==> config.mk <==
export PLATFORM = asap7
export DESIGN_NAME = s_axi_regfile
export DESIGN_NICKNAME = d
export VERILOG_FILES = /design/src/rtl/s_axi_pkg.sv /design/src/rtl/s_axi_reg_bank.sv /design/src/rtl/s_axi_regfile.sv
export SDC_FILE = /design/constraint.sdc
export NUM_CORES = 1
export LEC_CHECK = 0
export BUFFER_PORTS_ARGS = -buffer_cell BUFx2_ASAP7_75t_R
export CAP_MARGIN = 30
export CORE_MARGIN = 1
export CORE_UTILIZATION = 57
export CORNER = TC
export DETAILED_ROUTE_END_ITERATION = 12
export GPL_ROUTABILITY_DRIVEN = 0
export PLACE_DENSITY_LB_ADDON = 0.2
export SLEW_MARGIN = 10
export SYNTH_ARGS = -nofsm -noshare
export SYNTH_HDL_FRONTEND = slang
export SYNTH_SLANG_ARGS = --single-unit
==> constraint.sdc <==
# times in ps, capacitances in fF
create_clock -name aclk_i -period 490 [get_ports aclk_i]
set_input_delay 98 -clock aclk_i [delete_from_list [all_inputs] [get_ports aclk_i]]
set_output_delay 98 -clock aclk_i [all_outputs]
set_load 2 [all_outputs]
==> src/rtl/s_axi_pkg.sv <==
// Shared response codes and FSM state types for the s_axi_regfile AXI4-Lite slave.
package s_axi_pkg;

  localparam logic [1:0] OKAY   = 2'b00;
  localparam logic [1:0] SLVERR = 2'b10;

  typedef enum logic [1:0] {
    W_IDLE,
    W_ADDR,
    W_DATA,
    W_RESP
  } wr_state_e;

  typedef enum logic {
    R_IDLE,
    R_RESP
  } rd_state_e;

endpackage

==> src/rtl/s_axi_reg_bank.sv <==
// Register storage for s_axi_regfile: byte-strobed write port with a one-cycle
// write pulse per register, plus a combinational read mux.
module s_axi_reg_bank #(
  parameter int NUM_REGS = 16,
  parameter int IDX_W    = $clog2(NUM_REGS)
) (
  input  logic                   aclk_i,
  input  logic                   aresetn_i,
  input  logic                   wr_en,
  input  logic [IDX_W-1:0]       wr_idx,
  input  logic [31:0]            wr_data,
  input  logic [3:0]             wr_strb,
  input  logic [IDX_W-1:0]       rd_idx,
  output logic [31:0]            rd_data,
  output logic [NUM_REGS*32-1:0] regs,
  output logic [NUM_REGS-1:0]    reg_wr
);

  logic [31:0] regs_q [NUM_REGS];

  // The pulse fires on every in-range commit, even when no strobe bit is set.
  always_ff @(posedge aclk_i or negedge aresetn_i) begin
    if (!aresetn_i) begin
      for (int k = 0; k < NUM_REGS; k++) regs_q[k] <= '0;
      reg_wr <= '0;
    end else begin
      reg_wr <= '0;
      if (wr_en) begin
        reg_wr[wr_idx] <= 1'b1;
        for (int b = 0; b < 4; b++) begin
          if (wr_strb[b]) regs_q[wr_idx][8*b +: 8] <= wr_data[8*b +: 8];
        end
      end
    end
  end

  always_comb begin
    rd_data = '0;
    if ({1'b0, rd_idx} < (IDX_W+1)'(NUM_REGS)) rd_data = regs_q[rd_idx];
  end

  for (genvar k = 0; k < NUM_REGS; k++) begin : g_flat
    assign regs[32*k +: 32] = regs_q[k];
  end

endmodule

==> src/rtl/s_axi_regfile.sv <==
// AXI4-Lite slave exposing NUM_REGS 32-bit registers to the fabric.
// Define S_AXI_PROT_CHECK_EN to reject unprivileged (prot[0]=0) accesses with SLVERR.
module s_axi_regfile
  import s_axi_pkg::*;
#(
  parameter int NUM_REGS = 16,
  parameter int ADDR_W   = 32
) (
  input  logic                   aclk_i,
  input  logic                   aresetn_i,
  input  logic                   awvalid_i,
  output logic                   awready_o,
  input  logic [ADDR_W-1:0]      awaddr_i,
  input  logic [2:0]             awprot_i,
  input  logic                   wvalid_i,
  output logic                   wready_o,
  input  logic [31:0]            wdata_i,
  input  logic [3:0]             wstrb_i,
  output logic                   bvalid_o,
  input  logic                   bready_i,
  output logic [1:0]             bresp_o,
  input  logic                   arvalid_i,
  output logic                   arready_o,
  input  logic [ADDR_W-1:0]      araddr_i,
  input  logic [2:0]             arprot_i,
  output logic                   rvalid_o,
  input  logic                   rready_i,
  output logic [31:0]            rdata_o,
  output logic [1:0]             rresp_o,
  output logic [NUM_REGS*32-1:0] regs_o,
  output logic [NUM_REGS-1:0]    reg_wr_o
);

  localparam int IDX_W = $clog2(NUM_REGS);
  localparam logic [ADDR_W-1:0] ADDR_LIMIT = ADDR_W'(NUM_REGS*4);

  wr_state_e        w_state;
  rd_state_e        r_state;
  logic [IDX_W-1:0] aw_idx_q;
  logic             aw_err_q;
  logic [31:0]      wdata_q;
  logic [3:0]       wstrb_q;
  logic             aw_hs, w_hs, ar_hs, commit;
  logic             aw_err_now, ar_err_now;
  logic [IDX_W-1:0] commit_idx;
  logic             commit_err;
  logic [31:0]      commit_data;
  logic [3:0]       commit_strb;
  logic [31:0]      rd_data;
  logic             unused_prot;

  assign unused_prot = ^{awprot_i, arprot_i};

`ifdef S_AXI_PROT_CHECK_EN
  assign aw_err_now = (awaddr_i >= ADDR_LIMIT) | ~awprot_i[0];
  assign ar_err_now = (araddr_i >= ADDR_LIMIT) | ~arprot_i[0];
`else
  assign aw_err_now = (awaddr_i >= ADDR_LIMIT);
  assign ar_err_now = (araddr_i >= ADDR_LIMIT);
`endif

  assign aw_hs = awvalid_i & awready_o;
  assign w_hs  = wvalid_i & wready_o;
  assign ar_hs = arvalid_i & arready_o;

  // Commit on the edge where the second half of the AW/W pair arrives;
  // whichever half came first is taken from its latch.
  always_comb begin
    commit = 1'b0;
    unique case (w_state)
      W_IDLE:  commit = aw_hs & w_hs;
      W_ADDR:  commit = w_hs;
      W_DATA:  commit = aw_hs;
      default: commit = 1'b0;
    endcase
  end

  assign commit_idx  = (w_state == W_ADDR) ? aw_idx_q : awaddr_i[2 +: IDX_W];
  assign commit_err  = (w_state == W_ADDR) ? aw_err_q : aw_err_now;
  assign commit_data = (w_state == W_DATA) ? wdata_q  : wdata_i;
  assign commit_strb = (w_state == W_DATA) ? wstrb_q  : wstrb_i;

  always_ff @(posedge aclk_i or negedge aresetn_i) begin
    if (!aresetn_i) begin
      w_state   <= W_IDLE;
      awready_o <= 1'b0;
      wready_o  <= 1'b0;
      bvalid_o  <= 1'b0;
      bresp_o   <= OKAY;
      aw_idx_q  <= '0;
      aw_err_q  <= 1'b0;
      wdata_q   <= '0;
      wstrb_q   <= '0;
    end else begin
      if (commit) begin
        bvalid_o <= 1'b1;
        bresp_o  <= commit_err ? SLVERR : OKAY;
      end
      unique case (w_state)
        W_IDLE: begin
          if (aw_hs && w_hs) begin
            w_state   <= W_RESP;
            awready_o <= 1'b0;
            wready_o  <= 1'b0;
          end else if (aw_hs) begin
            aw_idx_q  <= awaddr_i[2 +: IDX_W];
            aw_err_q  <= aw_err_now;
            w_state   <= W_ADDR;
            awready_o <= 1'b0;
            wready_o  <= 1'b1;
          end else if (w_hs) begin
            wdata_q   <= wdata_i;
            wstrb_q   <= wstrb_i;
            w_state   <= W_DATA;
            awready_o <= 1'b1;
            wready_o  <= 1'b0;
          end else begin
            awready_o <= 1'b1;
            wready_o  <= 1'b1;
          end
        end
        W_ADDR: if (w_hs) begin
          w_state  <= W_RESP;
          wready_o <= 1'b0;
        end
        W_DATA: if (aw_hs) begin
          w_state   <= W_RESP;
          awready_o <= 1'b0;
        end
        W_RESP: if (bready_i) begin
          w_state   <= W_IDLE;
          bvalid_o  <= 1'b0;
          awready_o <= 1'b1;
          wready_o  <= 1'b1;
        end
        default: w_state <= W_IDLE;
      endcase
    end
  end

  // Read data is sampled from the bank before any same-edge write lands.
  always_ff @(posedge aclk_i or negedge aresetn_i) begin
    if (!aresetn_i) begin
      r_state   <= R_IDLE;
      arready_o <= 1'b0;
      rvalid_o  <= 1'b0;
      rdata_o   <= '0;
      rresp_o   <= OKAY;
    end else begin
      unique case (r_state)
        R_IDLE: begin
          if (ar_hs) begin
            r_state   <= R_RESP;
            arready_o <= 1'b0;
            rvalid_o  <= 1'b1;
            rdata_o   <= ar_err_now ? 32'h0 : rd_data;
            rresp_o   <= ar_err_now ? SLVERR : OKAY;
          end else begin
            arready_o <= 1'b1;
          end
        end
        R_RESP: if (rready_i) begin
          r_state   <= R_IDLE;
          rvalid_o  <= 1'b0;
          arready_o <= 1'b1;
        end
        default: r_state <= R_IDLE;
      endcase
    end
  end

  s_axi_reg_bank #(
    .NUM_REGS (NUM_REGS),
    .IDX_W    (IDX_W)
  ) u_bank (
    .aclk_i    (aclk_i),
    .aresetn_i (aresetn_i),
    .wr_en     (commit & ~commit_err),
    .wr_idx    (commit_idx),
    .wr_data   (commit_data),
    .wr_strb   (commit_strb),
    .rd_idx    (araddr_i[2 +: IDX_W]),
    .rd_data   (rd_data),
    .regs      (regs_o),
    .reg_wr    (reg_wr_o)
  );

endmodule

Yosys cells after proc, flatten, opt, wreduce, memory -nomap -nowiden. Index checks and enable logic that the tools add are counted.

Register bits: 613. Bits in latches: 0. RAM bits: 0. Memory bits (read-only): 0. Input bits: 113. Logic and storage cells: 133. Memories: 0.

Add/sub/neg operators: 0. Multiply operators: 0. Div/mod/pow operators: 0. Magnitude comparators: 7. Equality and inequality tests: 9. Shift operators: 0. Multiplexer cells: 62. Bitwise logic cells: 11. Reductions and logical operators: 13.

Operators by type and width (number): two-way mux 512 bit (7); bitwise mux 512 bit (4); demux 32 bit (select 4 bit) (4); two-way mux 32 bit (5); binary-select mux 32 bit (select 4 bit) (1); >= comparator 32 x 7 -> 1 bit (second input constant) (2); two-way mux 16 bit (2); two-way mux 24 bit (1); two-way mux 1 bit (19); two-way mux 2 bit (8); >= comparator 5 bit (second input constant) (2); inequality test 2 bit (second input constant) (5); NOT 4 -> 5 bit (2); one-hot mux 1 bit (3 select lines) (3); AND reduction 3 bit (3); two-way mux 4 bit (2); two-way mux 8 bit (1); one-hot mux 2 bit (4 select lines) (1); AND reduction 4 bit (2); one-hot mux 1 bit (2 select lines) (3); nonzero test 3 bit (2); bitwise AND 1 bit (5); < comparator 4 x 5 -> 1 bit (second input constant) (1); < comparator 5 x 1 -> 1 bit (second input constant) (1); 9 further kinds (16).

Logic depth before layout (Yosys ltp).
Depth after elaboration: 18. Depth in mapped cells: 11. Gate-level depth less buffers: 6.

By module. A second synthesis with hierarchy kept.

Cells, all modules: 3525. Area, all modules: 483.750 um^2.

Modules (own cells, without submodules): s_axi_reg_bank (times used 1, cells each 3073, area each 421.289 um^2, seq. area each 200.154 um^2); s_axi_regfile (times used 1, cells each 452, area each 62.461 um^2, seq. area each 31.464 um^2).

Worst setup path after synthesis. Ideal clock, no wire load.

Kind: in2reg. Start point: input port awaddr_i[7]. End point: register u_bank.regs_q (netlist bit u_bank.regs[102]). Arrival time: 392.9 ps. Path slack: 78.3 ps. Stages: 10. Cells stage by stage: OR4x1 > OR5x1 > OA33x2 > BUFx6f > BUFx6f > OR4x1 > BUFx3 > BUFx6f > NAND2x1 > OA21x2.

Longest elaborated chain between the ends: 4.

RTL lines: start, declared (line s_axi_regfile.sv:13) `input logic [ADDR_W-1:0] awaddr_i,`; >= comparator 32 x 7 -> 1 bit (line s_axi_regfile.sv:58) `assign aw_err_now = (awaddr_i >= ADDR_LIMIT);`; two-way mux 1 bit (line s_axi_regfile.sv:79) `assign commit_err = (w_state == W_ADDR) ? aw_err_q : aw_err_now;`; NOT 1 bit (line s_axi_regfile.sv:178) `.wr_en (commit & ~commit_err),`; bitwise AND 1 bit (line s_axi_regfile.sv:178); end signal, assigned by index (line s_axi_reg_bank.sv:31) `if (wr_strb[b]) regs_q[wr_idx][8*b +: 8] <= wr_data[8*b +: 8];`; end, declared (line s_axi_reg_bank.sv:19) `logic [31:0] regs_q [NUM_REGS];`.

Every way passes these cells. A chain may end at the register's enable or synchronous reset.

Worst setup path after layout.
Start point: register w_state[1]. End point: register u_bank.regs_q (netlist bit u_bank.regs[281]).

Longest elaborated chain between the ends: 15. Elaborated cells on any way between the ends: 30. Those cells by class: 2 x order compare; 2 x eq/ne; 21 x mux; 3 x bitwise; 2 x reduce/logical.

RTL lines: start, declared (line s_axi_regfile.sv:37) `wr_state_e w_state;`; start signal, assigned (line s_axi_regfile.sv:85) `w_state <= W_IDLE;`; start signal, assigned (line s_axi_regfile.sv:102) `w_state <= W_RESP;`; start signal, assigned (line s_axi_regfile.sv:108) `w_state <= W_ADDR;`; equality test 2 x 1 -> 1 bit (line s_axi_regfile.sv:70, s_axi_regfile.sv:78, s_axi_regfile.sv:79); two-way mux 4 bit (line s_axi_regfile.sv:78) `assign commit_idx = (w_state == W_ADDR) ? aw_idx_q : awaddr_i[2 +: IDX_W];`; NOT 4 -> 5 bit (not written as such) (line s_axi_reg_bank.sv:31); demux 32 bit (select 4 bit) (line s_axi_reg_bank.sv:31); bitwise mux 512 bit (line s_axi_reg_bank.sv:31); two-way mux 512 bit (line s_axi_reg_bank.sv:31); two-way mux 512 bit (line s_axi_reg_bank.sv:28) `if (wr_en) begin`; bitwise mux 512 bit (line s_axi_reg_bank.sv:31); two-way mux 512 bit (line s_axi_reg_bank.sv:31); two-way mux 512 bit (line s_axi_reg_bank.sv:28); bitwise mux 512 bit (line s_axi_reg_bank.sv:31); two-way mux 512 bit (line s_axi_reg_bank.sv:31); two-way mux 512 bit (line s_axi_reg_bank.sv:28); bitwise mux 512 bit (line s_axi_reg_bank.sv:31); two-way mux 512 bit (line s_axi_reg_bank.sv:31).

Several ways; a longest one is shown, not always the timed one. The select of a mux whose other input is x is not followed.

==> impl_metrics.env <==
export IMPL_outcome="completed"
export IMPL_synthFlopType="DFFASRHQNx1"
export IMPL_cts_setup_buffers=0
export IMPL_fin_skew_ps=11.3
export IMPL_power_leakage_nw=489
export IMPL_grt_pass1_wl_mm=19.8
export IMPL_worstSkewPairLatency_ps=96
export IMPL_synth_distinct_cells=33
export IMPL_nets=4817
export IMPL_fmax_mhz=2120
export IMPL_min_path_type="input port to asynchronous set/reset pin"
export IMPL_timing_final_crit_period_ps=472
export IMPL_synth_area_sq_um=485
export IMPL_cp_required_ps=565
export IMPL_worstSetupPathType="flop to flop"
export IMPL_root_buffer="BUFx8"
export IMPL_final_area_sq_um=569
export IMPL_seq_area_frac_synth_pct=47.7
export IMPL_ys_warnings_count=1
export IMPL_synth_top_area_share_pct=47.7
export IMPL_setup_tns_ps=0
export IMPL_postPlaceCellArea_sq_um=555
export IMPL_cts_resized_gates=0
export IMPL_cts_sinks=611
export IMPL_die_h_microns=31.2
export IMPL_clockBufferDepth=3
export IMPL_final_common_cell="BUFx2"
export IMPL_drive_gt1_share_pct=35.6
export IMPL_grt_pass1_vias=32400
export IMPL_async_flop_share_pct=100
export IMPL_post_drt_wl_per_cell_microns=2.77
export IMPL_rows=107
export IMPL_hold_buffers=0
export IMPL_period_share_pct=96.4
export IMPL_antennaDiodeCount=0
export IMPL_timing_slew_headroom_pct=19.0
export IMPL_core_area_sq_um=841
export IMPL_finalSetupViolCount=0
export IMPL_end_kind="flop"
export IMPL_cts_tree="done"
export IMPL_syn_avg_cell_area_sq_um=0.136
export IMPL_reg2reg_depth=7
export IMPL_area_growth_pct=17.3
export IMPL_slew_violations=0
export IMPL_pin_count=682
export IMPL_die_w_microns=31.2
export IMPL_grt_max_degree=110
export IMPL_dr_total_vias=38600
export IMPL_wl_mm=13.9
export IMPL_path_max_fanout=19
export IMPL_synth_area_leader_cell="DFFASRHQNx1"
export IMPL_utilization_pct=67.7
export IMPL_irDropWorstVdd_uv=4100
export IMPL_avgViaCountPerCell=7.72
export IMPL_p_per_area_mw_per_mm2=12100
export IMPL_fillers=4735
export IMPL_port_buffers=669
export IMPL_arrival_ps=547
export IMPL_ys_seq_elements=611
export IMPL_drt_antenna_violating_nets=0
export IMPL_final_cell_mix="BUFx2 (670), INVx1 (661), DFFASRHQNx1 (611), TIEHIx1 (611), NAND2x1 (559)"
export IMPL_h_tree_depth=2
export IMPL_post_dp_hpwl_mm=10.5
export IMPL_startpoint_type="flop"
export IMPL_finalHoldViolCount=0
export IMPL_max_cap_viol_count=0
export IMPL_dr_pass1_iters=4
export IMPL_drt_iter0_markers=1223
export IMPL_rsz0062_at_grt="no"
export IMPL_synthesis_instances=3573
export IMPL_drcViolationCount=0
export IMPL_initial_core_util_pct=57.7
export IMPL_dieArea_sq_um=972
export IMPL_cts_made_buffers=36
export IMPL_clkTransAtPathRegs_ps=18
export IMPL_track_usage_pct=16.5
export IMPL_worstMarginPinSlew_ps=259
export IMPL_yosys_top_cells_area="DFFASRHQNx1 (48%), NAND2x1 (10%), OA21x2 (8.4%)"
export IMPL_gr_total_overflow=0
-- per-layer routing --
metal | vias to the layer above | global-route usage [%] | routed length, microns
M6 | 0 | 0.0641 | 11
M4 | 521 | 6.73 | 2600
M2 | 21000 | 42.2 | 4680
M3 | 3907 | 29.7 | 6040
M1 | 13200 | - | -
M5 | 8 | 3.55 | 523
M7 | - | 0 | 0
-- power breakdown --
| part | leakage (nW) | switching [W] | internal [W] |
|---|---|---|---|
| Clock | 21.8 | 0.000525 | 0.000586 |
| Combinational | 352 | 0.00169 | 0.00144 |
| Sequential | 115 | 0.000491 | 0.00217 |
-- logic make-up (layout without fill, tap and decap cells) --
kind of cell           after synthesis  after routing  share of synthesized area (%)
AOI/OAI and AO/OA                 1026           1026                           22.9
buffers and inverters              947           1490                           11.1
DFF                                611            611                           47.7
other                                2            613                         0.0180
and+or+nand+nor                    987            987                           18.3
-- sequential cells by signal, indices dropped and copies added, names as in the netlist --
signal         flops
u_bank.regs      512
rdata_o           32
aw_idx_q           4
r_state            1
w_state            2
arready_o          1
rvalid_o           1
wdata_q           32
u_bank.reg_wr     16
wready_o           1
wstrb_q            4
bvalid_o           1
bresp_o            1
awready_o          1
aw_err_q           1
rresp_o            1
-- critical path, cell delays in order, from the launching register on --
cell and delay (ps):
DFFASRHQNx1 92, INVx1 68, OR4x1 31, AO221x1 61, NOR3x1 66, BUFx6f 43, NAND2x1 42, AO22x1 33
-- synthesized netlist by cell type (15+ instances only) --
cell	n
AND2x2	119
AO21x1	213
AO22x1	42
AO22x2	56
BUFx2	183
BUFx3	55
BUFx6f	42
DFFASRHQNx1	611
INVx1	663
NAND2x1	559
NOR2x1	90
OA211x2	233
OA21x2	398
OAI21x1	39
OAI22x1	30
OR2x2	28
OR3x1	62
OR4x1	99
OR5x1	15
-- metrics by stage --
step | std cells | hold WS, ps | total power (W) | worst slack, ps
2_1_floorplan | 4184 | 54.8 | 0.00485 | 78.3
3_3_place_gp | 4933 | 56.5 | 0.00575 | 15.5
3_5_place_dp | 4933 | 56.8 | 0.00578 | 16.2
4_1_cts | 4994 | 10.5 | 0.00687 | 26.9
5_1_grt | 4995 | 1.85 | 0.00709 | 4.51
6_report | 4995 | 3.37 | 0.00691 | 17.8
-- worst paths after layout --
kind / endpoint / start / slack, ps
min reg2reg: rdata_o[22]$_DFFE_PN0P_ / rdata_o[22]$_DFFE_PN0P_ / 56
max reg2reg: u_bank.regs[281]$_DFFE_PN0P_ / w_state[1]$_DFFE_PN0P_ / 18
max in group asynchronous: u_bank.regs[377]$_DFFE_PN0P_ / aresetn_i / 343
min: u_bank.regs[331]$_DFFE_PN0P_ / aresetn_i / 3
max: u_bank.regs[281]$_DFFE_PN0P_ / w_state[1]$_DFFE_PN0P_ / 18
min in group aclk_i: r_state$_DFF_PN0_ / rready_i / 17
-- layout make-up --
cell class	count	area (sq um)	share of cell area, %
well taps	268	7.81	1.37
flip-flops and latches	611	232	40.7
inverters	664	29.1	5.11
tie cells	613	26.8	4.71
clock buffers	53	13.6	2.40
repair buffers	765	59.8	10.5
multi-input cells	2013	200	35.1
clock inverters	8	0.685	0.120
No activity file was read; power rests on OpenSTA's default activity.
